This design was run with a modified .lib file in place of the original IHP SG13G2 PDK's. Gate delays, capacitances and power were changed (see the excerpt below), so these are not the results of the original IHP SG13G2. The PDK's .lef, .gds and wire RC files are unchanged.

<file path="src/rtl/stack_frame_controller.sv">
// Stack/frame sequencer: turns PUSH/POP/ENTER/LEAVE commands into one memory
// access plus the matching stack-pointer and base-pointer updates.
module stack_frame_controller #(
    parameter logic [15:0] STACK_BASE  = 16'h0000,
    parameter logic [15:0] STACK_LIMIT = 16'h00FF
) (
    input  logic        clock,
    input  logic        reset,
    input  logic        cmd_valid,
    input  logic [1:0]  cmd_op,
    input  logic [15:0] cmd_data,
    output logic        cmd_ready,
    output logic        rsp_valid,
    output logic [15:0] rsp_data,
    output logic        rsp_error,
    output logic [1:0]  sp_op,
    output logic [15:0] sp_write_data,
    input  logic [15:0] sp_data,
    output logic        bp_write,
    output logic [15:0] bp_write_data,
    input  logic [15:0] bp_data,
    output logic        mem_req,
    output logic        mem_we,
    output logic [15:0] mem_addr,
    output logic [15:0] mem_wdata,
    input  logic [15:0] mem_rdata,
    input  logic        mem_ack
);
    typedef enum logic [1:0] {IDLE, LOADSP, MEM, RESP} state_t;

    localparam logic [1:0] OP_PUSH  = 2'd0;
    localparam logic [1:0] OP_POP   = 2'd1;
    localparam logic [1:0] OP_ENTER = 2'd2;
    localparam logic [1:0] OP_LEAVE = 2'd3;

    localparam logic [1:0] SP_INC  = 2'd0;
    localparam logic [1:0] SP_DEC  = 2'd1;
    localparam logic [1:0] SP_LOAD = 2'd2;
    localparam logic [1:0] SP_HOLD = 2'd3;

    state_t      state_q, state_d;
    logic [1:0]  op_q, op_d;
    logic        err_q, err_d;
    logic        mem_we_q, mem_we_d;
    logic [15:0] mem_addr_q, mem_addr_d;
    logic [15:0] mem_wdata_q, mem_wdata_d;
    logic [15:0] rsp_data_q, rsp_data_d;
    logic        reject;

    always_ff @(posedge clock) begin
        if (reset) begin
            state_q     <= IDLE;
            op_q        <= OP_PUSH;
            err_q       <= 1'b0;
            mem_we_q    <= 1'b0;
            mem_addr_q  <= '0;
            mem_wdata_q <= '0;
            rsp_data_q  <= '0;
        end else begin
            state_q     <= state_d;
            op_q        <= op_d;
            err_q       <= err_d;
            mem_we_q    <= mem_we_d;
            mem_addr_q  <= mem_addr_d;
            mem_wdata_q <= mem_wdata_d;
            rsp_data_q  <= rsp_data_d;
        end
    end

    always_comb begin
        state_d       = state_q;
        op_d          = op_q;
        err_d         = err_q;
        mem_we_d      = mem_we_q;
        mem_addr_d    = mem_addr_q;
        mem_wdata_d   = mem_wdata_q;
        rsp_data_d    = rsp_data_q;
        reject        = 1'b0;
        sp_op         = SP_HOLD;
        sp_write_data = '0;
        bp_write      = 1'b0;
        bp_write_data = '0;
        mem_req       = 1'b0;

        // Strobes are suppressed while reset is held so an aborted command
        // cannot touch SP/BP even if an ack coincides with reset.
        if (!reset) begin
            case (state_q)
                IDLE: if (cmd_valid) begin
                    op_d        = cmd_op;
                    rsp_data_d  = '0;
                    mem_wdata_d = cmd_data;
                    case (cmd_op)
                        OP_PUSH: begin
                            mem_addr_d = sp_data;
                            mem_we_d   = 1'b1;
                            reject     = (sp_data == STACK_LIMIT);
                        end
                        OP_ENTER: begin
                            mem_addr_d  = sp_data;
                            mem_we_d    = 1'b1;
                            mem_wdata_d = bp_data;
                            reject      = (sp_data == STACK_LIMIT);
                        end
                        OP_POP: begin
                            mem_addr_d = sp_data - 16'd1;
                            mem_we_d   = 1'b0;
                            reject     = (sp_data == STACK_BASE);
                        end
                        default: begin
                            mem_addr_d = bp_data - 16'd1;
                            mem_we_d   = 1'b0;
                            reject     = (bp_data == STACK_BASE);
                        end
                    endcase
                    err_d = reject;
                    if (reject)                 state_d = RESP;
                    else if (cmd_op == OP_LEAVE) state_d = LOADSP;
                    else                        state_d = MEM;
                end
                LOADSP: begin
                    sp_op         = SP_LOAD;
                    sp_write_data = bp_data;
                    state_d       = MEM;
                end
                MEM: begin
                    mem_req = 1'b1;
                    if (mem_ack) begin
                        state_d = RESP;
                        case (op_q)
                            OP_PUSH: sp_op = SP_INC;
                            OP_ENTER: begin
                                sp_op         = SP_INC;
                                bp_write      = 1'b1;
                                bp_write_data = sp_data + 16'd1;
                            end
                            OP_POP: begin
                                sp_op      = SP_DEC;
                                rsp_data_d = mem_rdata;
                            end
                            default: begin
                                sp_op         = SP_DEC;
                                bp_write      = 1'b1;
                                bp_write_data = mem_rdata;
                                rsp_data_d    = mem_rdata;
                            end
                        endcase
                    end
                end
                default: state_d = IDLE;
            endcase
        end
    end

    assign cmd_ready = reset || (state_q == IDLE);
    assign rsp_valid = !reset && (state_q == RESP);
    assign rsp_error = rsp_valid && err_q;
    assign rsp_data  = rsp_data_q;
    assign mem_we    = mem_we_q;
    assign mem_addr  = mem_addr_q;
    assign mem_wdata = mem_wdata_q;
endmodule

</file>
<file path="config.mk">
export PLATFORM = ihp-sg13g2
export DESIGN_NAME = stack_frame_controller
export DESIGN_NICKNAME = d
export VERILOG_FILES = /design/src/rtl/stack_frame_controller.sv
export SDC_FILE = /design/constraint.sdc
export NUM_CORES = 1
export LEC_CHECK = 0
export CAP_MARGIN = 10
export CORE_ASPECT_RATIO = 0.8
export CORE_MARGIN = 22
export CORE_UTILIZATION = 61
export DETAILED_ROUTE_END_ITERATION = 10
export DONT_BUFFER_PORTS = 1
export LIB_FILES = /design/modified/sg13g2_stdcell_typ_1p20V_25C.lib
export PLACE_DENSITY = 0.83
export RECOVER_POWER = 100
export SETUP_SLACK_MARGIN = 0.3
export SLEW_MARGIN = 40
export SYNTH_ARGS = -nofsm -noshare
export SYNTH_HDL_FRONTEND = slang
export SYNTH_SLANG_ARGS = --single-unit
</file>
<file path="constraint.sdc">
create_clock -name clock -period 3.95 [get_ports clock]
set_clock_uncertainty 0.2 [all_clocks]
set_input_delay 0 -clock clock [delete_from_list [all_inputs] [get_ports clock]]
set_output_delay 0 -clock clock [all_outputs]
set_load 0.01 [all_outputs]
</file>
<file path="ihp-sg13g2_excerpts/config.mk">
# From ihp-sg13g2/config.mk (excerpt)
# The design's config.mk overrides what is set with ?=.
export DONT_USE_CELLS += \
sg13g2_lgcp_1 \
sg13g2_sighold \
sg13g2_slgcp_1 \
sg13g2_dfrbp_2
export IO_PLACER_V ?= Metal2
export IO_PLACER_H ?= Metal3
export MIN_ROUTING_LAYER    ?= Metal2
export MAX_ROUTING_LAYER    ?= Metal5
</file>
<file path="ihp-sg13g2_excerpts/tech.lef">
# From ihp-sg13g2/lef/sg13g2_tech.lef (excerpt)
LAYER Metal2
  TYPE ROUTING ;
  DIRECTION VERTICAL ;
  PITCH 0.48 ;
  WIDTH 0.20 ;
END Metal2
LAYER Metal3
  TYPE ROUTING ;
  DIRECTION HORIZONTAL ;
  PITCH 0.42 ;
  WIDTH 0.20 ;
END Metal3
LAYER Metal4
  TYPE ROUTING ;
  DIRECTION VERTICAL ;
  PITCH 0.48 ;
  WIDTH 0.20 ;
END Metal4
LAYER Metal5
  TYPE ROUTING ;
  DIRECTION HORIZONTAL ;
  PITCH 0.42 ;
  WIDTH 0.20 ;
END Metal5
# From ihp-sg13g2/lef/sg13g2_stdcell.lef (excerpt)
SITE CoreSite
  CLASS CORE ;
  SIZE 0.48 BY 3.78 ;
END CoreSite
</file>
<file path="ihp-sg13g2_excerpts/setRC.tcl">
# From ihp-sg13g2/setRC.tcl (excerpt)
# Resistance in kohm and capacitance in pF, per um of wire. Final timing uses extracted values instead.
set_layer_rc -layer Metal2 -resistance 2.53519E-03 -capacitance 1.69121E-04
set_layer_rc -layer Metal3 -resistance 1.54329E-03 -capacitance 1.82832E-04
set_layer_rc -layer Metal4 -resistance 6.31424E-04 -capacitance 1.66454E-04
set_layer_rc -layer Metal5 -resistance 6.84051E-04 -capacitance 8.57431E-05
set_wire_rc -signal -resistance 2.07259E-03 -capacitance 1.73072E-04
set_wire_rc -clock -resistance 2.48603E-03 -capacitance 1.44812E-04
</file>
<file path="ihp-sg13g2_excerpts/modified/cells.lib">
/* modified .lib (not the original values) */
/* An excerpt, not the whole library; the values are the modified ones that the flow read. It holds,
   for a selection of cell families, the type with the most total area after synthesis of run 1.
   Some cells of the worst setup path after layout of run 1 are included. Some of that path's arcs
   have their delay table, with only the index points near the path's slews and loads. Where several
   tables fit an arc's edges, the slowest sets its delay; tables that set no delay on this path are
   left out. Further tables are examples, with their first few index points only. Everything else is
   left out. */
/* /design/modified/sg13g2_stdcell_typ_1p20V_25C.lib (modified) */
library (sg13g2_stdcell_typ_1p20V_25C) {
  delay_model : table_lookup;
  capacitive_load_unit (1,pf);
  leakage_power_unit : "1pW";
  time_unit : "1ns";
  voltage_unit : "1V";
  nom_voltage : 1.2;
  power_lut_template (POWER_7x7ds1) {
    variable_1 : input_transition_time;
    variable_2 : total_output_net_capacitance;
  }
  lu_table_template (TIMING_DELAY_7x7ds1) {
    variable_1 : input_net_transition;
    variable_2 : total_output_net_capacitance;
  }
  power_lut_template (passive_POWER_7x1ds1) {
    variable_1 : input_transition_time;
  }
  cell (sg13g2_a21oi_1) {
    area : 9.072;
    cell_leakage_power : 112.187;
    pin (Y) {
      direction : "output";
      function : "!((A1*A2)+B1)";
    }
    pin (A1) {
      direction : "input";
      capacitance : 0.00229058;
    }
    pin (A2) {
      direction : "input";
      capacitance : 0.00231761;
    }
    pin (B1) {
      direction : "input";
      capacitance : 0.0021875;
    }
  }
  cell (sg13g2_a221oi_1) {
    area : 14.5152;
    pin (Y) {
      direction : "output";
      function : "!((A1*A2)+(B1*B2)+C1)";
      timing () {
        related_pin : "A1";
        timing_sense : negative_unate;
        timing_type : combinational;
        when : "(A2 * B1 * !B2 * !C1)";
        cell_rise (TIMING_DELAY_7x7ds1) {
          index_1 ("0.0186, 0.0966, 0.174, 0.3294");
          index_2 ("0.001, 0.0234");
          values ( \
            "0.184747, 0.531716", \
            "0.233787, 0.584394", \
            "0.267823, 0.624103", \
            "0.316692, 0.695377" \
          );
        }
      }
    }
    pin (A1) {
      direction : "input";
      capacitance : 0.00225458;
    }
    pin (A2) {
      direction : "input";
      capacitance : 0.00228188;
    }
    pin (B1) {
      direction : "input";
      capacitance : 0.00222264;
    }
    pin (B2) {
      direction : "input";
      capacitance : 0.00229565;
    }
    pin (C1) {
      direction : "input";
      capacitance : 0.00217048;
    }
  }
  cell (sg13g2_and2_1) {
    area : 9.072;
    cell_leakage_power : 243.57;
    pin (X) {
      direction : "output";
      function : "(A*B)";
      timing () {
        related_pin : "A";
        timing_sense : positive_unate;
        timing_type : combinational;
        cell_rise (TIMING_DELAY_7x7ds1) {
          index_1 ("0.0186, 0.0966, 0.174");
          index_2 ("0.001, 0.0234, 0.039");
          values ( \
            "0.137236, 0.27962, 0.370085", \
            "0.203869, 0.348267, 0.438575", \
            "0.247595, 0.393704, 0.484479" \
          );
        }
      }
    }
    pin (A) {
      direction : "input";
      capacitance : 0.00226288;
    }
    pin (B) {
      direction : "input";
      capacitance : 0.00225715;
    }
  }
  cell (sg13g2_buf_1) {
    area : 7.2576;
    cell_leakage_power : 132.38;
    pin (X) {
      direction : "output";
      function : "A";
    }
    pin (A) {
      direction : "input";
      capacitance : 0.00165227;
    }
  }
  cell (sg13g2_dfrbpq_1) {
    area : 48.9888;
    cell_leakage_power : 536.042;
    pin (Q) {
      direction : "output";
      function : "IQ";
      timing () {
        related_pin : "CLK";
        timing_sense : non_unate;
        timing_type : rising_edge;
        cell_rise (TIMING_DELAY_7x7ds1) {
          index_1 ("0.0186, 0.0966");
          index_2 ("0.001, 0.0234, 0.039");
          values ( \
            "0.217274, 0.307963, 0.368172", \
            "0.269497, 0.360986, 0.421356" \
          );
        }
      }
    }
    pin (CLK) {
      direction : "input";
      capacitance : 0.00210496;
      internal_power () {
        rise_power (passive_POWER_7x1ds1) {
          index_1 ("0.0186, 0.0966, 0.174");
          values ( \
            "0.0178958, 0.01727, 0.0173128" \
          );
        }
      }
    }
    pin (D) {
      direction : "input";
      capacitance : 0.00107891;
    }
    pin (RESET_B) {
      direction : "input";
      capacitance : 0.00386586;
    }
    ff (IQ,IQN) {
      clear : "RESET_B'";
      clocked_on : "CLK";
      next_state : "D";
    }
  }
  cell (sg13g2_dlygate4sd3_1) {
    area : 16.3296;
    pin (X) {
      direction : "output";
      function : "A";
      timing () {
        related_pin : "A";
        timing_sense : positive_unate;
        timing_type : combinational;
        cell_rise (TIMING_DELAY_7x7ds1) {
          index_1 ("0.174, 0.3294");
          index_2 ("0.001, 0.0234");
          values ( \
            "0.490495, 0.582369", \
            "0.544394, 0.636484" \
          );
        }
        cell_fall (TIMING_DELAY_7x7ds1) {
          index_1 ("0.0186, 0.0966");
          index_2 ("0.001, 0.0234, 0.039");
          values ( \
            "0.423537, 0.515721, 0.562301", \
            "0.474448, 0.566604, 0.612573" \
          );
        }
      }
    }
    pin (A) {
      direction : "input";
      capacitance : 0.00109628;
    }
  }
  cell (sg13g2_inv_1) {
    area : 5.4432;
    cell_leakage_power : 94.5048;
    pin (Y) {
      direction : "output";
      function : "!(A)";
      timing () {
        related_pin : "A";
        timing_sense : negative_unate;
        timing_type : combinational;
        cell_rise (TIMING_DELAY_7x7ds1) {
          index_1 ("0.0186, 0.0966, 0.174");
          index_2 ("0.001, 0.0234");
          values ( \
            "0.0411294, 0.169794", \
            "0.0796668, 0.254758", \
            "0.0989186, 0.32206" \
          );
        }
      }
    }
    pin (A) {
      direction : "input";
      capacitance : 0.00252336;
    }
  }
  cell (sg13g2_mux2_1) {
    area : 18.144;
    cell_leakage_power : 226.632;
    pin (X) {
      direction : "output";
      function : "(!S*A0)+(S*A1)";
      timing () {
        related_pin : "A0";
        timing_sense : positive_unate;
        timing_type : combinational;
        cell_rise (TIMING_DELAY_7x7ds1) {
          index_1 ("0.0186, 0.0966, 0.174");
          index_2 ("0.001, 0.0234");
          values ( \
            "0.145416, 0.275401", \
            "0.210783, 0.34138", \
            "0.255264, 0.387505" \
          );
        }
      }
      internal_power () {
        related_pin : "S";
        rise_power (POWER_7x7ds1) {
          index_1 ("0.0186, 0.0966");
          index_2 ("0.001, 0.0234, 0.039");
          values ( \
            "0.0137967, 0.0143752, 0.014417", \
            "0.0136579, 0.014207, 0.0142958" \
          );
        }
      }
    }
    pin (A0) {
      direction : "input";
      capacitance : 0.002002;
    }
    pin (A1) {
      direction : "input";
      capacitance : 0.00207692;
    }
    pin (S) {
      direction : "input";
      capacitance : 0.00363622;
    }
  }
  cell (sg13g2_nand2_1) {
    area : 7.2576;
    cell_leakage_power : 84.4954;
    pin (Y) {
      direction : "output";
      function : "!(A*B)";
    }
    pin (A) {
      direction : "input";
      capacitance : 0.0023376;
    }
    pin (B) {
      direction : "input";
      capacitance : 0.00241228;
    }
  }
  cell (sg13g2_nand3_1) {
    area : 9.072;
    pin (Y) {
      direction : "output";
      function : "!(A*B*C)";
      timing () {
        related_pin : "C";
        timing_sense : negative_unate;
        timing_type : combinational;
        cell_fall (TIMING_DELAY_7x7ds1) {
          index_1 ("0.3294, 0.6408");
          index_2 ("0.001, 0.0234, 0.039");
          values ( \
            "0.158991, 0.381103, 0.510248", \
            "0.19831, 0.477777, 0.622333" \
          );
        }
      }
    }
    pin (A) {
      direction : "input";
      capacitance : 0.00233261;
    }
    pin (B) {
      direction : "input";
      capacitance : 0.00243769;
    }
    pin (C) {
      direction : "input";
      capacitance : 0.00241313;
    }
  }
  cell (sg13g2_nor2_1) {
    area : 7.2576;
    cell_leakage_power : 163.359;
    pin (Y) {
      direction : "output";
      function : "!(A+B)";
      internal_power () {
        related_pin : "B";
        rise_power (POWER_7x7ds1) {
          index_1 ("0.0186, 0.0966, 0.174");
          index_2 ("0.001, 0.0234, 0.039");
          values ( \
            "0.0035426, 0.00420521, 0.00420918", \
            "0.0034103, 0.0038035, 0.00385983", \
            "0.00365468, 0.00376842, 0.00379861" \
          );
        }
      }
    }
    pin (A) {
      direction : "input";
      capacitance : 0.00328393;
    }
    pin (B) {
      direction : "input";
      capacitance : 0.00315258;
    }
  }
  cell (sg13g2_nor4_1) {
    area : 10.8864;
    pin (Y) {
      direction : "output";
      function : "!(A+B+C+D)";
      timing () {
        related_pin : "C";
        timing_sense : negative_unate;
        timing_type : combinational;
        cell_rise (TIMING_DELAY_7x7ds1) {
          index_1 ("0.0186, 0.0966");
          index_2 ("0.001, 0.0234");
          values ( \
            "0.142542, 0.53224", \
            "0.177486, 0.569965" \
          );
        }
      }
      timing () {
        related_pin : "D";
        timing_sense : negative_unate;
        timing_type : combinational;
        cell_rise (TIMING_DELAY_7x7ds1) {
          index_1 ("0.0966, 0.174, 0.3294, 0.6408");
          index_2 ("0.001, 0.0234");
          values ( \
            "0.139781, 0.534594", \
            "0.167516, 0.574163", \
            "0.207654, 0.658364", \
            "0.265689, 0.808497" \
          );
        }
      }
    }
    pin (A) {
      direction : "input";
      capacitance : 0.00322569;
    }
    pin (B) {
      direction : "input";
      capacitance : 0.00324324;
    }
    pin (C) {
      direction : "input";
      capacitance : 0.00321012;
    }
    pin (D) {
      direction : "input";
      capacitance : 0.0030592;
    }
  }
  cell (sg13g2_o21ai_1) {
    area : 9.072;
    cell_leakage_power : 159.566;
    pin (Y) {
      direction : "output";
      function : "!((A1+A2)*B1)";
      timing () {
        related_pin : "A1";
        timing_sense : negative_unate;
        timing_type : combinational;
        cell_rise (TIMING_DELAY_7x7ds1) {
          index_1 ("0.0186, 0.0966");
          index_2 ("0.001, 0.0234, 0.039");
          values ( \
            "0.135688, 0.453963, 0.671898", \
            "0.193557, 0.519745, 0.738254" \
          );
        }
      }
    }
    pin (A1) {
      direction : "input";
      capacitance : 0.00364127;
    }
    pin (A2) {
      direction : "input";
      capacitance : 0.00360785;
    }
    pin (B1) {
      direction : "input";
      capacitance : 0.0034664;
    }
  }
  cell (sg13g2_or2_1) {
    area : 9.072;
    cell_leakage_power : 173.491;
    pin (X) {
      direction : "output";
      function : "(A+B)";
      timing () {
        related_pin : "A";
        timing_sense : positive_unate;
        timing_type : combinational;
        cell_rise (TIMING_DELAY_7x7ds1) {
          index_1 ("0.0186, 0.0966");
          index_2 ("0.001, 0.0234, 0.039");
          values ( \
            "0.0873684, 0.189629, 0.25695", \
            "0.144972, 0.248043, 0.315447" \
          );
        }
      }
    }
    pin (A) {
      direction : "input";
      capacitance : 0.00212313;
    }
    pin (B) {
      direction : "input";
      capacitance : 0.00197552;
    }
  }
  cell (sg13g2_tiehi) {
    area : 7.2576;
    cell_leakage_power : 73.7439;
    pin (L_HI) {
      direction : "output";
      function : "1";
    }
  }
  cell (sg13g2_xnor2_1) {
    area : 14.5152;
    cell_leakage_power : 216.191;
    pin (Y) {
      direction : "output";
      function : "!(A^B)";
      timing () {
        related_pin : "A";
        timing_sense : non_unate;
        timing_type : combinational;
        cell_rise (TIMING_DELAY_7x7ds1) {
          index_1 ("0.0186, 0.0966, 0.174");
          index_2 ("0.001, 0.0234, 0.039");
          values ( \
            "0.0854019, 0.292672, 0.433865", \
            "0.128642, 0.343175, 0.48494", \
            "0.155504, 0.386796, 0.529786" \
          );
        }
      }
    }
    pin (A) {
      direction : "input";
      capacitance : 0.00466609;
    }
    pin (B) {
      direction : "input";
      capacitance : 0.0042233;
    }
  }
}
</file>
Results with the modified .lib:
**Cells and area after synthesis of run 1, for the excerpt's cell types**

Cells by type:

| cell type | count | area (um2) |
|---|---|---|
| dfrbpq_1 | 54 | 2645.4 |
| nor2_1 | 96 | 696.7 |
| mux2_1 | 36 | 653.2 |
| a21oi_1 | 53 | 480.8 |
| nand2_1 | 49 | 355.6 |
| buf_1 | 47 | 341.1 |
| xnor2_1 | 18 | 261.3 |
| o21ai_1 | 28 | 254.0 |
| nand3_1 | 27 | 244.9 |
| and2_1 | 25 | 226.8 |
| a221oi_1 | 7 | 101.6 |
| inv_1 | 17 | 92.5 |
| nor4_1 | 7 | 76.2 |
| or2_1 | 7 | 63.5 |
| tiehi | 1 | 7.3 |
| other types (20) | 106 | 1235.6 |
| all cells | 578 | 7736.6 |

**Slew, load and delay along the final worst setup path of run 1**

With extracted wires. A load is pins plus wire; the timer also models wire resistance, so a delay can differ from the table's value at that load.

- Kind: input to register
- Input arrival: 0.0000 ns

Arcs:

| cell type | pins | transitions | input wire delay (ns) | input transition (ns) | output load (pF) | cell delay (ns) |
|---|---|---|---|---|---|---|
| dlygate4sd3_1 | A -> X | fall -> fall | 0.0004 | 0.0009 | 0.0162 | 0.4744 |
| nor4_1 | C -> Y | fall -> rise | 0.0005 | 0.0928 | 0.0165 | 0.4469 |
| nand3_1 | C -> Y | rise -> fall | 0.0002 | 0.4734 | 0.0069 | 0.2429 |
| a221oi_1 | A1 -> Y | fall -> rise | 0.0001 | 0.1705 | 0.0229 | 0.6143 |
| a221oi_1 | A2 -> Y | rise -> fall | 0.0007 | 0.5880 | 0.0110 | 0.4581 |
| nor4_1 | D -> Y | fall -> rise | 0.0002 | 0.3112 | 0.0018 | 0.2184 |
| dlygate4sd3_1 | A -> X | rise -> rise | 0.0000 | 0.1956 | 0.0028 | 0.5056 |

- Data arrival time: 2.9629 ns
- Required time: 3.8529 ns
- Path slack: 0.8900 ns

Results with the modified .lib:
==> results of run 1 <==
-- cell type report --
class | count | area share
clock buffer | 9 | 0.0143
clock inverter | 2 | 0.00119
inverter | 17 | 0.0102
multi-input combinational | 441 | 0.478
sequential | 54 | 0.290
tie | 54 | 0.0430
timing repair buffer | 116 | 0.163
-- sequential cells by signal, indices dropped and copies added (netlist names) --
name / flops
mem_wdata: 16
mem_addr: 16
state_q: 2
err_q: 1
mem_we: 1
op_q: 2
rsp_data: 16
-- layer usage --
metal   global-route usage  wire [µm]
Metal5             0.00330        285
Metal4              0.0118       2940
Metal3               0.185       9880
Metal2               0.308      10900
-- cells by family after synthesis --
logic type / Yosys count / synth area share
XOR/XNOR: 20 / 0.0375
AND/OR/NAND/NOR: 290 / 0.322
other: 1 / 0.000938
multiplexers: 37 / 0.0870
AO/OA/AOI/OAI: 94 / 0.118
flip-flops: 54 / 0.342
buffers and inverters: 82 / 0.0926
-- worst paths after layout --
check,start,endpoint,slack (ps),depth (start not counted)
max,sp_data[12],mem_addr[13],890,7
min,mem_rdata[14],bp_write_data[14],-3,2
max reg2reg,state_q[1],mem_addr[9],1150,7
min reg2reg,op_q[1],op_q[1],290,2
-- per-stage QoR --
stage | std cells | hold slack, ps | power, W | util | area (µm²)
finish | 693 | -2.66 | 0.00182 | 0.738 | 9120
global route | 693 | 24.3 | 0.00185 | 0.738 | 9120
CTS | 683 | 1.04 | 0.00180 | 0.731 | 9030
detailed placement | 603 | -86.0 | 0.00152 | 0.628 | 7770
global placement | 603 | -81.6 | 0.00151 | 0.628 | 7770
floorplan | 631 | -138 | 0.00150 | - | 8120
-- power by group through the flow --
stage               sequential [W]  combinational, W  clock [W]
global placement           0.00132          0.000191          0
global route               0.00131          0.000304   0.000246
floorplan                  0.00131          0.000190          0
detailed placement         0.00132          0.000197          0
finish                     0.00130          0.000286   0.000232
CTS                        0.00130          0.000267   0.000232
-- cell usage in the layout, fill, tap and decap left out, types with 9 or more instances in the layout --
cell type	count
o21ai_1	28
nor3_1	37
dlygate4sd3_1	71
inv_1	19
nor2_1	97
nand2_1	49
tiehi	54
dfrbpq_1	54
a21oi_1	53
nand4_1	12
mux2_1	36
and2_1	25
nand3_1	27
xnor2_1	18
buf_4	9
buf_1	45
-- timing repair --
action / in CTS / in global routing
resized for setup: 0 / 0
hold buffers: 69 / 2
endpoints found under the hold margin: 72 / 1
==> results.md, run 1 <==
- Setup TNS: 0 ps
- Switching Power: ~0.00026 W
- WP buf/inv: 2
- Die area: 24600 µm²
- Register bit total from synthesis: 54
- Crit path cell chain: dlygate4sd3_1, nor4_1, nand3_1, a221oi_1, a221oi_1, nor4_1, dlygate4sd3_1
- Pleak: 326 nW
- DR WL/cell: 34.7 µm
- Clock latency at the later pin of the worst-skew pair: 260 ps
- Register area: around 2600 µm²
- Taps Inserted: 0
- DRT Pass-1 Iters: 5
- Total CTS buffers: 9
- Ys Warns: 1
- Fin Hold WS: -2.66 ps
- Die width: ~170 µm
- Vias per inst: around 7.0
- Tcrit/Tclk final: 0.775
- Detailed Place HPWL: 16600 µm
- Die Y-Extent: ~140 µm
- Tmin final: ~3100 ps
- P_int: 0.00156 W
- Vias after detailed routing: approximately 4900
- Nets: 763
- Synthesized cell area: 7740 µm²
- Status: finished, violations left
- Critical path peak fanout: 4
- Max Cap Violations: 0
- Delay-heaviest family, CP: compound AO/OA/AOI/OAI gates
- H-tree levels: 3
- Clock transition at path regs: 50 ps
- PortBufs: 0
- Syn-to-layout area delta: 17.8%
- Vias in the first global route: 4453
- Antenna fix cells: 0
- Final Hold Viols: 1
- Clk network pwr share: 0.127
- Largest net degree at the start of global routing: 46
- Clk sinks: 54
- Worst IR drop on VDD: 3.54 mV
- Grt total ovfl: 0
- DRT antenna net count: 0
- I/O pin total: about 160
- CP Class: in2reg
- Syn_area_per_cell: 13.4 µm²
- Crit path arrival time: 2960 ps
- Pwr Density: about 200 nW/µm²
- Slowest cell on crit path: a221oi_1
- FMAX: 327 MHz
- Initial antenna violation count: 0
- Primary FF master, synth: dfrbpq_1
- Worst Slack Setup Final: 890 ps
- Initial DRC count: 473
- Final setup viols: 0
- CP startpoint kind: primary input
- Root buf cell: buf_4
- Most numerous cell in the Yosys netlist: nor2_1
- Data required, critical path: 3850 ps
- Top cells by count, synth: 96 x nor2_1, 54 x dfrbpq_1, 53 x a21oi_1
- Drt drc: 0
- Total Wirelength: 24000 µm
- Postcts setup bufs: 0
- Place WS: 1510 ps
- Gate power share: 0.157
- Slew headroom: 0.737
- Max-fanout violation count: 0
- Max-slew violation count: 0
- Seq/Total Area, Yosys: 0.342
- HP Class: in2out
- Top cells by area, synth: dfrbpq_1 34%, nor2_1 9.0%, mux2_1 8.4%
- Multi-input gate area: 4360 µm²
- Share of layout cells above drive strength 1: 0.0173
- # fillers: approximately 550
- Initial core utilization: 0.626
- Sequential power share: 0.716
- Worst slew pin tran: between 600 and 700 ps
- Sw Share: 0.143
- CTS tree: done
- Failing checks: hold timing
- Kind of end point of the critical path: register
- Cell taking the most area after synthesis: dfrbpq_1
- Synth top area share: 0.342
- Final Wtd Congestion: 0.550
- Crit-path max cell delay: 610 ps
- Core area: ~12000 µm²
- CTS max path bufs: 2
- GR Util All Layers: 0.123
- Yosys cell types: 35
- RSZ-0062 raised after global routing: false
- Std-Cell Rows: 26
- Syn Inst Count: 578
- Wire length of the first global-routing pass: 33800 µm
(Power assumes the default switching activity.)
==> inputs of run 2 (changes only) <==
--- a/config.mk
+++ b/config.mk
@@ -8,11 +8,11 @@
 export CAP_MARGIN = 10
 export CORE_ASPECT_RATIO = 0.8
 export CORE_MARGIN = 22
-export CORE_UTILIZATION = 61
+export CORE_UTILIZATION = 58
 export DETAILED_ROUTE_END_ITERATION = 10
 export DONT_BUFFER_PORTS = 1
 export LIB_FILES = /design/modified/sg13g2_stdcell_typ_1p20V_25C.lib
-export PLACE_DENSITY = 0.83
+export PLACE_DENSITY = 0.82
 export RECOVER_POWER = 100
 export SETUP_SLACK_MARGIN = 0.3
 export SLEW_MARGIN = 40
==> constraint.sdc (replaced) <==
create_clock -name clock -period 2.55 [get_ports clock]
set_clock_uncertainty 0.2 [all_clocks]
set_input_delay 0 -clock clock [delete_from_list [all_inputs] [get_ports clock]]
set_output_delay 0 -clock clock [all_outputs]
set_load 0.01 [all_outputs]
Results with the modified .lib:
==> results.md, run 2 (synthesis gave the netlist of run 1 again) <==
- Antenna fix cells: 0
- Total CTS buffers: 9
- Vias per inst: around 6.5
- Setup TNS: 0 ps
- Vias in the first global route: 4326
- Wire length of the first global-routing pass: around 32000 µm
- CTS tree: done
- CP Class: reg2out
- Final Wtd Congestion: 0.583
- Tcrit/Tclk final: 0.877
- Final setup viols: 0
- Crit-path max cell delay: just under 600 ps
- Crit path arrival time: 2040 ps
- Reg-to-Reg End: mem_addr[3]
- Pwr Density: about 320 nW/µm²
- FF-to-FF setup slack: 320 ps
- Status: finished, violations left
- Max-fanout violation count: 0
- HP Class: in2reg
- Initial core utilization: 0.589
- Data required, critical path: 2350 ps
- Grt total ovfl: 0
- Std-Cell Rows: 27
- GR Util All Layers: 0.111
- Fin util: 0.662
- CP startpoint kind: register
- Core area: 13100 µm²
- Root buf cell: buf_4
- Slew headroom: 0.744
- Max-slew violation count: 0
- Critical path peak fanout: 8
- Hold Path Depth: 1
- Slowest cell on crit path: nor3_1
- PortBufs: 0
- Initial antenna violation count: 0
- DRT Pass-1 Iters: 5
- RSZ-0062 raised after global routing: true
- H-tree levels: 3
- Clk sinks: 54
- Kind of end point of the critical path: output port
- Detailed Place HPWL: 16800 µm
- Clock transition at path regs: 60 ps
- Largest net degree at the start of global routing: between 40 and 50
- I/O pin total: 158
- Commonest non-fill, non-tap cell in the layout: nor2_1
- Pleak: 400 nW
- Worst slew pin tran: between 600 and 700 ps
- Clock latency at the later pin of the worst-skew pair: 270 ps
- Final Hold Viols: 39
- Die Y-Extent: around 150 µm
- DR WL/cell: 31.7 µm
- CTS max path bufs: 2
- Die area: about 26000 µm²
- DRT antenna net count: 0
- Worst IR drop on VDD: 4.23 mV
- FMAX: approximately 450 MHz
- Max Cap Violations: 0
- HP Start: reset
- Failing checks: hold timing
- Crit path cell chain: buf_1, nor3_1, buf_1, and2_1
- Hold Crit Endpoint: rsp_data[8]
- Initial DRC count: 356
- Commonest cells after routing, fill and taps aside: 95 x nor2_1, 63 x buf_1, 54 x tiehi
- Nets: about 750
- Worst flop-to-flop path startpoint: state_q[1]
- Vias after detailed routing: 4425
- Share of layout cells above drive strength 1: 0.0281
- Worst-case reg-to-reg path depth: 7
- Cell mode on critical path: buf_1
- Tmin final: about 2200 ps
- Total Wirelength: about 21000 µm
- Fin Hold WS: -383 ps
- Taps Inserted: 0
- Drt drc: 0
- Hold buffers post-CTS: 35
- Syn-to-layout area delta: 12.3%
- Die width: around 170 µm
==> run 2: cell count changes in the layout (fill, tap and decap cells not counted) <==
cell,previous run,this run
buf_2,0,1
dfrbpq_1,54,53
and2_1,25,24
dfrbpq_2,0,1
nand2b_1,6,5
and2_2,0,1
nor2_2,1,3
nor2_1,97,95
nand2b_2,0,1
dlygate4sd3_1,71,35
buf_1,45,63
nand2_2,0,1
nand2_1,49,48
==> run 2: worst max-delay path by stage <==
stage / startpoint / end / depth (start not counted)
floorplan: state_q[1] / mem_addr[9] / 8
global placement: cmd_op[1] / mem_addr[11] / 8
detailed placement: cmd_op[1] / mem_addr[14] / 7
CTS: state_q[0] / bp_write_data[12] / 8
global route: state_q[1] / sp_write_data[6] / 4
finish: state_q[1] / sp_write_data[6] / 4
==> run 2: metal layers <==
metal   wire, µm  track usage
Metal2     10500        0.280
Metal4      1550      0.00488
Metal5       147      0.00136
Metal3      9290        0.173
==> run 2: cell type report <==
cell class,instances,area [µm²]
flip-flops and latches,54,2650
repair buffers,99,1040
inverters,17,92.5
tie cells,54,392
clock inverters,2,10.9
multi-input cells,441,4380
fillers,680,4440
clock buffers,9,131
==> run 2: what timing repair did <==
action / 4_1_cts / 5_1_grt
resized for setup: 2 / 12
setup buffers: 0 / 7
pin swaps: 0 / 5
endpoints found under the hold margin: 69 / 38
endpoints found under the setup margin: 13 / 54
==> run 2: worst max-delay path, delay by kind of cell, from the launching register on <==
kind          cells  cell delay [ps]
simple gates      2              950
flops             1              310
buf+inv           2              520
==> run 2: power breakdown <==
| group | internal [W] | switching, W | total (W) |
|---|---|---|---|
| sequential | 0.00197 | 0.0000443 | 0.00202 |
| combinational | 0.000210 | 0.000169 | 0.000379 |
| clock | 0.000192 | 0.000161 | 0.000353 |
==> run 2: per-stage QoR <==
stage                     area, µm²  hold slack [ps]  power [W]  worst slack (ps)  cells
final                          8690             -383    0.00275               315    676
after global routing           8690             -387    0.00282               135    676
after CTS                      8620             -375    0.00275               298    668
after detailed placement       7900            -85.8    0.00236               245    622
after global placement         7900            -81.3    0.00235               386    622
after floorplan                8120             -138    0.00232               552    631
==> inputs of run 3 (changes only) <==
==> constraint.sdc (replaced) <==
create_clock -name clock -period 2.55 [get_ports clock]
set_clock_uncertainty 0.2 [all_clocks]
set_input_delay 0.6375 -clock clock [delete_from_list [all_inputs] [get_ports clock]]
set_output_delay 0.6375 -clock clock [all_outputs]
set_load 0.01 [all_outputs]
Results with the modified .lib:
==> results.md, run 3 (synthesis gave the netlist of run 1 again) <==
- Status: finished, violations left
- Failing checks: setup timing
- Clk network pwr share: 0.131
- Pwr Density: 296 nW/µm²
- Root buf cell: buf_4
- PortBufs: 0
- Crit path arrival time: between 2000 and 2500 ps
- Share of layout cells above drive strength 1: 0.168
- # fillers: just over 600
- Sw Share: 0.144
- Detailed Place HPWL: 17000 µm
- Taps Inserted: 0
- CP startpoint kind: primary input
- HP Class: in2reg
- H-tree levels: 3
- GR Util All Layers: 0.110
- Switching Power: 0.000406 W
- Delay-heaviest family, CP: simple AND/OR/NAND/NOR gates
- Core area: 13100 µm²
- DR WL/cell: 31.4 µm
- Initial DRC count: 313
- Kind of end point of the critical path: output port
- Fin Hold WS: approximately 240 ps
- Vias after detailed routing: 4754
- Commonest cells after routing, fill and taps aside: 97 x buf_1, 86 x nor2_1, 54 x dfrbpq_1, 54 x tiehi, 46 x nand2_1
- Vias in the first global route: 4243
- Worst IR drop on VDD: 3.16 mV
- Total CTS buffers: 9
- Die Y-Extent: 147 µm
- Data required, critical path: 1710 ps
- Slowest cell on crit path: and4_1
- CP Class: in2out
- Max-slew violation count: 0
- Die area: 25500 µm²
- Final Wtd Congestion: 0.554
- Max Cap Violations: 0
- Clk sinks: 54
- Worst Slack Setup Final: -476 ps
- Largest net degree at the start of global routing: 48
- Place WS: -456 ps
- Syn-to-layout area delta: 22.6%
- Antenna fix cells: 0
- CTS tree: done
- Commonest non-fill, non-tap cell in the layout: buf_1
- Final setup viols: 28
- Wire length of the first global-routing pass: 31600 µm
- Slew headroom: 0.869
- Crit path cell chain: and4_1, and4_1, nand4_1, xnor2_1, and2_1, nor3_2
- Sequential power share: 0.717
- Gate power share: 0.152
- Tmin final: a little over 3000 ps
- GR Util Metal2: 0.278
- Total power: 0.00281 W
- Clock transition at path regs: 70 ps
- Worst slew pin tran: 327 ps
- Initial antenna violation count: 0
- Std-Cell Rows: 27
- Final Hold Viols: 0
- Cell mode on critical path: and4_1
- Placed cell count: 658
- Grt total ovfl: 0
- Tcrit/Tclk final: 1.19
- RSZ-0062 raised after global routing: true
- Crit-path max cell delay: 410 ps
- Max-fanout violation count: 0
- CTS max path bufs: 2
- WP buf/inv: 0
- Vias per inst: 6.56
- DRT antenna net count: 0
- P_int: 0.00241 W
- Metal3 global-route usage: 0.173
- Non-Filler Instances: 725
- Initial core utilization: 0.589
- FMAX: 330 MHz
- Total Wirelength: around 23000 µm
- Critical path peak fanout: 8
- Die width: 173 µm
- I/O pin total: 158
- DRT Pass-1 Iters: 5
- GR peak layer: Metal2
- Clock latency at the later pin of the worst-skew pair: between 200 and 300 ps
- Drt drc: 0
- Pleak: 363 nW
- Metal4 Usage GRT: 0.00199
- Nets: 795
run 3: changes by cell type in the layout (fill, tap and decap cells not counted), moves of 13 or more:
cell | previous run | this run
a21oi_1 | 53 | 35
dlygate4sd3_1 | 35 | 0
buf_8 | 0 | 19
buf_1 | 63 | 97
a21oi_2 | 0 | 18
nor3_1 | 37 | 24
buf_2 | 1 | 27
nor3_2 | 1 | 14
run 3: layout make-up:
type | instances | area [µm²] | share of cell area
inverters | 17 | 118 | 0.0124
multi-input cells | 441 | 4660 | 0.491
tie cells | 54 | 392 | 0.0413
clock inverters | 2 | 10.9 | 0.00115
flip-flops and latches | 54 | 2650 | 0.279
clock buffers | 9 | 131 | 0.0138
repair buffers | 148 | 1530 | 0.161
run 3: worst reg2reg max path: stages (launching register included):
cell,delay (ps)
dfrbpq_1,320
inv_4,90
nand2_2,70
buf_1,80
buf_1,70
buf_1,80
buf_1,80
buf_1,70
buf_1,70
buf_1,70
buf_1,70
buf_1,70
buf_1,80
buf_1,90
nor2_1,70
nor3_1,190
buf_1,210
buf_4,180
nand3_1,120
a21oi_2,150
run 3: repair_timing:
item	4_1_cts	5_1_grt
pin swaps	41	78
hold buffers	0	0
setup endpoints to repair	57	77
resized for setup	57	82
setup buffers	34	22
run 3: path summary, 6_finish.rpt:
check	startpoint	to	slack, ps	cells past startpoint
max	sp_data[1]	bp_write_data[10]	-480	6
min	reset	rsp_data[10]	240	1
max reg2reg	state_q[0]	rsp_data[11]	-70	19
min reg2reg	op_q[1]	op_q[1]	270	2
run 3: stage by stage:
| stage | cell area, µm² | utilization | setup TNS, ps |
|---|---|---|---|
| 2_1_floorplan | 8520 | - | -1520 |
| 3_3_place_gp | 8320 | 0.634 | -3180 |
| 3_5_place_dp | 8320 | 0.634 | -3820 |
| 4_1_cts | 9000 | 0.685 | -2370 |
| 5_1_grt | 9480 | 0.722 | -6510 |
| 6_report | 9480 | 0.722 | -3560 |
run 3: metal layers:
metal,up-vias,wire length [µm]
Metal1,2237,-
Metal2,2241,11500
Metal3,266,9800
Metal4,10,1460
Metal5,-,72
run 3: power by group through the flow:
| stage | clock, W | combinational [W] | sequential, W |
|---|---|---|---|
| floorplan | 0 | 0.000327 | 0.00203 |
| global placement | 0 | 0.000320 | 0.00205 |
| detailed placement | 0 | 0.000330 | 0.00205 |
| CTS | 0.000374 | 0.000370 | 0.00202 |
| global route | 0.000403 | 0.000455 | 0.00202 |
| finish | 0.000369 | 0.000427 | 0.00202 |
